### config.mk
export PLATFORM = ihp-sg13g2
export DESIGN_NAME = cache_access_arbiter
export DESIGN_NICKNAME = d
export VERILOG_FILES = /design/src/rtl/cache_access_arbiter.sv
export SDC_FILE = /design/constraint.sdc
export NUM_CORES = 1
export LEC_CHECK = 0
export BUFFER_PORTS_ARGS = -buffer_cell sg13g2_buf_2
export CAP_MARGIN = 0
export CORE_UTILIZATION = 40
export CTS_CLUSTER_SIZE = 6
export DETAILED_ROUTE_END_ITERATION = 8
export PLACE_DENSITY = 0.81
export SLEW_MARGIN = 20
export SYNTH_ARGS = -nofsm -noshare
export SYNTH_HDL_FRONTEND = slang
export SYNTH_SLANG_ARGS = --single-unit
### constraint.sdc
create_clock -name clk -period 1 [get_ports clk]
set_input_delay 0.1 -clock clk [delete_from_list [all_inputs] [get_ports clk]]
set_output_delay 0.1 -clock clk [all_outputs]
set_load 0.005 [all_outputs]
### src/rtl/cache_access_arbiter.sv
// Round-robin arbiter sharing one cache among NUM_REQ requesters, with miss-penalty stall.
// Define CACHE_ARB_STATS_EN to build the per-requester hit/miss counters.
module cache_access_arbiter #(
  parameter int NUM_REQ      = 4,
  parameter int ADDR_WIDTH   = 32,
  parameter int MISS_PENALTY = 10,
  parameter int CNT_WIDTH    = 32
) (
  input  logic                          clk,
  input  logic                          rst,
  input  logic [NUM_REQ-1:0]            req_valid,
  input  logic [NUM_REQ*ADDR_WIDTH-1:0] req_addr,
  output logic [NUM_REQ-1:0]            req_ready,
  output logic [NUM_REQ-1:0]            resp_valid,
  output logic                          resp_hit,
  output logic [ADDR_WIDTH-1:0]         cache_addr,
  output logic                          cache_en,
  input  logic                          cache_hit,
  input  logic                          cache_miss,
  output logic                          busy,
  output logic                          proto_err,
  input  logic [$clog2(NUM_REQ)-1:0]    stat_sel,
  output logic [CNT_WIDTH-1:0]          stat_hits,
  output logic [CNT_WIDTH-1:0]          stat_misses
);

  // state  | meaning
  // IDLE   | arbitrating, req_ready to the round-robin winner
  // ISSUE  | cache_en strobe for the latched address
  // LOOKUP | sample cache_hit/cache_miss
  // STALL  | miss penalty countdown
  // RESP   | resp_valid pulse to owner, statistics update
  localparam int SEL_W = $clog2(NUM_REQ);
  localparam logic [SEL_W-1:0] LAST_IDX = SEL_W'(NUM_REQ - 1);
  localparam logic [SEL_W-1:0] ONE_IDX  = SEL_W'(1);
  localparam logic [7:0]       PEN_LOAD = (MISS_PENALTY == 0) ? 8'd0 : 8'(MISS_PENALTY - 1);

  typedef enum logic [2:0] {S_IDLE, S_ISSUE, S_LOOKUP, S_STALL, S_RESP} state_t;

  state_t           state_q, state_d;
  logic [SEL_W-1:0] ptr_q, owner_q, grant_idx, cand;
  logic             grant_found;
  logic [7:0]       stall_cnt_q;
  logic             hit_q;

  always_comb begin
    grant_found = 1'b0;
    grant_idx   = '0;
    cand        = '0;
    for (int k = 0; k < NUM_REQ; k++) begin
      cand = SEL_W'((int'(ptr_q) + k) % NUM_REQ);
      if (!grant_found && req_valid[cand]) begin
        grant_found = 1'b1;
        grant_idx   = cand;
      end
    end
  end

  always_ff @(posedge clk) begin
    if (rst) state_q <= S_IDLE;
    else     state_q <= state_d;
  end

  always_comb begin
    state_d = state_q;
    case (state_q)
      S_IDLE:   if (grant_found) state_d = S_ISSUE;
      S_ISSUE:  state_d = S_LOOKUP;
      S_LOOKUP: state_d = (cache_hit || MISS_PENALTY == 0) ? S_RESP : S_STALL;
      S_STALL:  if (stall_cnt_q == 8'd0) state_d = S_RESP;
      S_RESP:   state_d = S_IDLE;
      default:  state_d = S_IDLE;
    endcase
  end

  always_comb begin
    req_ready  = '0;
    resp_valid = '0;
    resp_hit   = 1'b0;
    cache_en   = 1'b0;
    busy       = (state_q != S_IDLE);
    case (state_q)
      S_IDLE:  if (grant_found) req_ready[grant_idx] = 1'b1;
      S_ISSUE: cache_en = 1'b1;
      S_RESP: begin
        resp_valid[owner_q] = 1'b1;
        resp_hit            = hit_q;
      end
      default: ;
    endcase
  end

  // cache_hit wins when both are high; neither high counts as a miss.
  always_ff @(posedge clk) begin
    if (rst) begin
      ptr_q       <= '0;
      owner_q     <= '0;
      cache_addr  <= '0;
      stall_cnt_q <= '0;
      hit_q       <= 1'b0;
      proto_err   <= 1'b0;
    end else begin
      case (state_q)
        S_IDLE: if (grant_found) begin
          owner_q    <= grant_idx;
          cache_addr <= req_addr[grant_idx*ADDR_WIDTH +: ADDR_WIDTH];
          ptr_q      <= (grant_idx == LAST_IDX) ? '0 : grant_idx + ONE_IDX;
        end
        S_LOOKUP: begin
          hit_q       <= cache_hit;
          stall_cnt_q <= PEN_LOAD;
          if (cache_hit == cache_miss) proto_err <= 1'b1;
        end
        S_STALL: if (stall_cnt_q != 8'd0) stall_cnt_q <= stall_cnt_q - 8'd1;
        default: ;
      endcase
    end
  end

`ifdef CACHE_ARB_STATS_EN
  logic [CNT_WIDTH-1:0] hit_cnt_q  [NUM_REQ];
  logic [CNT_WIDTH-1:0] miss_cnt_q [NUM_REQ];

  always_ff @(posedge clk) begin
    if (rst) begin
      for (int i = 0; i < NUM_REQ; i++) begin
        hit_cnt_q[i]  <= '0;
        miss_cnt_q[i] <= '0;
      end
    end else if (state_q == S_RESP) begin
      if (hit_q) begin
        if (hit_cnt_q[owner_q] != '1) hit_cnt_q[owner_q] <= hit_cnt_q[owner_q] + CNT_WIDTH'(1);
      end else begin
        if (miss_cnt_q[owner_q] != '1) miss_cnt_q[owner_q] <= miss_cnt_q[owner_q] + CNT_WIDTH'(1);
      end
    end
  end

  always_comb begin
    stat_hits   = '0;
    stat_misses = '0;
    if (int'(stat_sel) < NUM_REQ) begin
      stat_hits   = hit_cnt_q[stat_sel];
      stat_misses = miss_cnt_q[stat_sel];
    end
  end
`else
  logic unused_stat_sel;
  assign unused_stat_sel = ^stat_sel;
  assign stat_hits       = '0;
  assign stat_misses     = '0;
`endif

endmodule

==> results of run 1 <==
## cells by family (layout without fill, tap and decap cells)
family          count (synthesis)  in the layout  share of synthesized area
buf+inv                       129            357                      0.181
mux                            34             34                     0.0872
flops                          49             49                      0.339
xor+xnor                        1              1                    0.00205
simple gates                   81             81                      0.106
compound gates                196            196                      0.282
other cells                     2            113                    0.00205
## state kept, by name, indices dropped and copies added, names as in the netlist
register / count
cache_addr: 32
stall_cnt_q: 8
state_q: 3
owner_q: 2
ptr_q: 2
hit_q: 1
proto_err: 1
## power by group through the flow
stage / logic, mW / clock network [mW] / registers, mW
5_1_grt: 3.66 / 0.932 / 3.34
3_5_place_dp: 2.84 / 0 / 3.34
3_3_place_gp: 2.75 / 0 / 3.32
2_1_floorplan: 1.78 / 0 / 3.31
6_report: 3.39 / 0.826 / 3.32
4_1_cts: 3.06 / 0.846 / 3.31
## area by class of cell
class,count,area [sq um]
tie cells,113,820
flip-flops and latches,49,2410
inverters,13,76.2
clock inverters,7,38.1
multi-input cells,312,3590
repair buffers,328,3550
fillers,867,6400
clock buffers,9,131
## layout by cell type (no fill, tap or decap), types with 5 or more instances in the layout
cell type	netlist	layout
tiehi	1	49
nand3_1	5	5
a21oi_2	2	15
a21oi_1	47	34
nand2_2	1	6
dfrbpq_2	0	5
a221oi_1	36	36
buf_2	14	212
mux2_1	34	34
o21ai_1	105	105
buf_1	73	69
buf_8	15	39
nor2_1	22	14
nand2b_1	7	5
inv_1	13	19
nor3_2	0	9
nor2_2	1	9
tielo	1	64
dfrbpq_1	49	44
buf_4	14	14
## per-layer routing
layer | vias to the layer above | share of wire | global-route usage
Metal2 | 2064 | 0.51 | 0.258
Metal5 | - | 0.00040 | 0
Metal3 | 163 | 0.44 | 0.156
Metal1 | 2311 | - | -
Metal4 | 2 | 0.051 | 0.00791
## worst reg2reg max path: cells and delay by family (launching register included)
family | cells | stage delay, ns
buffers and inverters | 3 | 0.31
AND/OR/NAND/NOR | 1 | 0.07
multiplexers | 1 | 0.13
flip-flops | 1 | 0.24
AO/OA/AOI/OAI | 3 | 0.40
## per-stage QoR
step	power, mW	cells	cell area [sq um]	setup TNS (ns)
2_1_floorplan	5.09	603	7980	-1.01
6_report	7.54	831	10600	-8.91
5_1_grt	7.93	831	10600	-11.99
4_1_cts	7.21	828	10200	-6.80
3_3_place_gp	6.08	789	9590	-7.11
3_5_place_dp	6.18	791	9610	-8.82
## final timing paths
path	start	to	slack (ns)
worst max-delay path	ptr_q[1]	cache_addr[14]	-0.29
worst min-delay path	rst	owner_q[0]	0.07
worst max register to register	ptr_q[1]	cache_addr[14]	-0.29
worst min register to register	proto_err	proto_err	0.30
## repair_timing
item	in CTS	in global routing
setup endpoints to repair	54	56
setup buffers	43	8
gates resized for setup	39	63
pin swaps	28	58
==> out/qor.txt, run 1 <==
Dpl ws = -0.294 ns
Nature of the critical path endpoint = flop
Worst hold path depth = 2
Setup ws final = -0.289 ns
Sequential share of power = 0.440
Crit-path leading delay family = compound AO/OA/AOI/OAI gates
Net switching power = 2.20 mW
Worst-skew pair later-pin latency = 0.24 ns
P_leak = 490 nW
H-tree depth = 3
Worst-margin pin slew = 0.256 ns
Hold WC Path Type = in2reg
Maximum VDD drop = 15.8 mV
Rows = 34
TritonRoute pass-1 iters = 4
Main flop type after synthesis = dfrbpq_1
Hold Vio Cnt, Final = 0
Nets = 964
First-pass GRT wire length = 32.6 mm
Synth warn = 1
Final wirelength = 22.5 mm
CP Cell Sequence = nand2_2 -> a221oi_1 -> buf_2 -> buf_8 -> buf_2 -> o21ai_1 -> mux2_1 -> a21oi_1
CTS Hold Bufs = 0
Logic pwr share = 0.450
Reg clk slew, reported paths = 0.05 ns
Share of cells above drive strength 1 = 0.391
Switching Fraction = 0.291
Port Buffers = 179
CTS tree = done
1st-iter DRT viols = 392
Minimum clock period = 1.29 ns
Netlist cell types = 35
Worst stage delay on the critical path = 0.25 ns
Width of the die = 168 um
Syn avg cell area = 14.4 sq um
Most frequent cell after synthesis = o21ai_1
Initial core utilization = 0.416
Status = finished with violations
Skew final = 0.0137 ns
Post-synth top cells = 105 x o21ai_1, 73 x buf_1, 49 x dfrbpq_1
Detail Placement HPWL = 18.2 mm
Crit path depth = 8
Final core utilization = 0.624
Clock sink count = 49
Vias = 4540
Max Buffers Root-to-Sink = 2
Slew Viols, Final = 0
Worst setup SP type = flop
Ports = 246
Crit path DAT = 1.39 ns
Worst slew margin = 0.898
Metal3 WL = 9.79 mm
Initial antenna violation count = 0
Gr usage total = 0.102
Max-fanout violation count = 0
Register area share after synthesis = 0.339
Vias per std cell = 5.46
Pwr Density = 710 nW/um^2
Num CTS Buffers = 9
Area delta synth->final = 50.1%
Seq cells post-synth = 49
RSZ-0062 raised after global routing = true
Antenna fix cells = 0
Worst path most repeated cell = buf_2
Violated checks = setup timing
Setup-failing EPs final = 47
Largest net degree at the start of global routing = 9
Final hold slack = 0.0680 ns
Leading area contributor after synthesis = dfrbpq_1
Synth top area share = 0.339
Final Wtd Congestion = 0.643
Post-DR wirelength/cell = 27.0 um
Final Cycle Share = 1.29
Well tap count = 0
Die area = 28200 sq um
DRC = 0
Max Cap Viol = 0
Die span in y = 168 um
Detail Route Antenna Nets = 0
Vias in the first global route = 4607
Metal4 routed WL = 1.16 mm
Root buffer cell = buf_4
R2R cell count = 8
Worst path bufs/invs = 3
Wire length on Metal2 = 11.5 mm
Mapped cell area = 7080 sq um
Cell-internal power = 5.34 mW
Grt ovf = 0
CP Class = reg2reg
Fmax = 776 MHz
Clock Power Share = 0.110
Post-Synthesis Cells = 492
Core Area = 17000 sq um
CP max-delay cell = a221oi_1
Critical-path maximum fanout = 7
Largest cells by area after synthesis = dfrbpq_1 34%, o21ai_1 13%, mux2_1 8.7%
Worst Path Required = 1.10 ns
Note: power is estimated with default switching activity, not from simulation.
==> inputs of run 2 (changes only) <==
--- a/config.mk
+++ b/config.mk
@@ -5,10 +5,10 @@
 export SDC_FILE = /design/constraint.sdc
 export NUM_CORES = 1
 export LEC_CHECK = 0
+export ABC_AREA = 1
 export BUFFER_PORTS_ARGS = -buffer_cell sg13g2_buf_2
 export CAP_MARGIN = 0
 export CORE_UTILIZATION = 40
-export CTS_CLUSTER_SIZE = 6
 export DETAILED_ROUTE_END_ITERATION = 8
 export PLACE_DENSITY = 0.81
 export SLEW_MARGIN = 20
==> out/qor.txt, run 2 <==
Detail Route Antenna Nets = 0
Leading area contributor after synthesis = dfrbpq_1
Reg clk slew, reported paths = 0.06 ns
Hold Vio Cnt, Final = 0
TritonRoute pass-1 iters = 4
Share of cells above drive strength 1 = 0.471
Grt ovf = 0
Fin cells = 934
Antenna fix cells = 0
Synth top area share = 0.336
CTS Hold Bufs = 0
Final Cycle Share = 1.78
Tot Pwr = 17.1 mW
Final Wtd Congestion = 0.622
Gr usage total = 0.0986
Crit-path leading delay family = simple AND/OR/NAND/NOR gates
Die area = 28400 sq um
Setup-failing EPs final = 51
Main flop type after synthesis = dfrbpq_1
Max-fanout violation count = 0
Worst path bufs/invs = 8
Pwr Density = 1510 nW/um^2
Worst-margin pin slew = 0.190 ns
Largest Register = cache_addr
Most frequent cells in the layout = 203 x buf_2, 90 x nand3_1, 68 x buf_1
CP max-delay cell = dfrbpq_2
Max reg flops = 32
First-pass GRT wire length = 31.5 mm
R2R setup slack = -0.78 ns
Area delta synth->final = 58.6%
Mapped cell area = 7140 sq um
Worst path most repeated cell = nor2_2
Status = finished with violations
Ports = 246
Fmax = 563 MHz
Placed cell count = 881
Worst slew margin = 0.924
Skew final = 0.00893 ns
CTS tree = done
TNS Setup = -29.19 ns
Synth warn = 1
Nature of the critical path endpoint = flop
Num CTS Buffers = 9
Slew Viols, Final = 0
Post-route cell area = 11300 sq um
Post-DP Area = 9880 sq um
Largest cells by area after synthesis = dfrbpq_1 34%, nand3_1 11%, nand2_1 8.4%
Critical-path maximum fanout = 7
Most frequent cell after synthesis = nand3_1
Most common cell after layout, fill and taps aside = buf_2
H-tree depth = 3
Core Area = 17100 sq um
Well tap count = 0
Setup ws final = -0.776 ns
Clock sink count = 49
Width of the die = 169 um
Initial core utilization = 0.418
Detail Placement HPWL = 17.2 mm
Vias per std cell = 4.94
Max Cap Viol = 0
Root buffer cell = buf_4
Netlist cell types = 33
Crit path DAT = 1.90 ns
Rows = 34
Worst setup SP type = flop
Multi-input gate area = 4080 sq um
CP Class = reg2reg
Final hold slack = 0.115 ns
Port Buffers = 179
Final wirelength = 22.6 mm
DRC = 0
Maximum VDD drop = 25.0 mV
Die span in y = 169 um
Layout fillers = 904
Post-synth top cells = 90 x nand3_1, 83 x nand2_1, 77 x buf_1
Nets = 1067
Minimum clock period = 1.78 ns
CP Cell Sequence = buf_8 -> inv_4 -> nor2_2 -> buf_2 -> nor3_2 -> nor2_2 -> nand2_2 -> nand3_1 -> nand2_2 -> nor2_2 -> buf_2 -> inv_4 -> buf_16 -> buf_1 -> buf_16 -> nor2b_2 -> nor3_2 -> nor2b_2
Post-DR wirelength/cell = 24.2 um
RSZ-0062 raised after global routing = true
Regs by FF count = cache_addr x32, stall_cnt_q x8, state_q x3
Syn avg cell area = 12.2 sq um
Worst-skew pair later-pin latency = 0.24 ns
Violated checks = setup timing
Max Buffers Root-to-Sink = 2
Worst stage delay on the critical path = 0.22 ns
P_leak = 444 nW
Hold WC Path Type = in2reg
1st-iter DRT viols = 286
Register area share after synthesis = 0.336
Vias = 4616
Seq. cell area = 2410 sq um
Initial antenna violation count = 0
Post-Synthesis Cells = 584
Seq cells post-synth = 49
Largest net degree at the start of global routing = 9
Vias in the first global route = 4599
Worst Path Required = 1.12 ns
run 2: final cells by class:
type / count / area share
tie: 113 / 0.0724
timing repair buffer: 323 / 0.319
clock buffer: 9 / 0.0115
sequential: 49 / 0.213
inverter: 38 / 0.0207
clock inverter: 7 / 0.00336
multi-input combinational: 395 / 0.360
run 2: power breakdown:
group	total, mW	internal, mW	switching [mW]
clock	0.822	0.353	0.469
sequential	3.85	3.59	0.266
combinational	12.4	6.62	5.80
total	17.1	10.6	6.54
run 2: through the flow:
step | utilization | worst slack [ns]
after floorplan | - | -0.311
after global placement | 0.578 | -0.514
after detailed placement | 0.578 | -0.548
after CTS | 0.631 | -0.643
after global routing | 0.663 | -0.860
final | 0.663 | -0.776
run 2: worst min-delay path, delay by kind of cell:
family          cells  cell delay [ns]
compound gates      1             0.08
buf+inv             1             0.05
xor+xnor            1             0.05
simple gates        1             0.03
run 2: worst paths after layout:
path	start	endpoint	depth (start not counted)
worst min register to register	stall_cnt_q[7]	stall_cnt_q[7]	1
worst max register to register	ptr_q[0]	cache_addr[2]	18
worst min-delay path	cache_miss	proto_err	4
worst max-delay path	ptr_q[0]	cache_addr[2]	18
run 2: cells by family (layout without fill, tap and decap cells):
group / Yosys count / in the layout / synth area share
AOI/OAI and AO/OA: 72 / 72 / 0.0981
xor gates and xnor gates: 3 / 3 / 0.00610
buffers and inverters: 138 / 377 / 0.156
DFF: 49 / 49 / 0.336
other: 2 / 113 / 0.00203
and+or+nand+nor: 320 / 320 / 0.402
run 2: layer usage:
layer   vias up  part of all wire  GRT usage  wire length [um]
Metal4        0             0.036   0.000800               802
Metal3      133              0.39      0.144              8850
Metal1     2457                 -          -                 -
Metal2     2026              0.57      0.264             12900
Metal5        -                 0          0                 0
run 2: timing repair:
action,CTS,global route
endpoints found under the setup margin,56,58
setup buffers,23,22
pin swaps,18,29
resized for setup,76,91
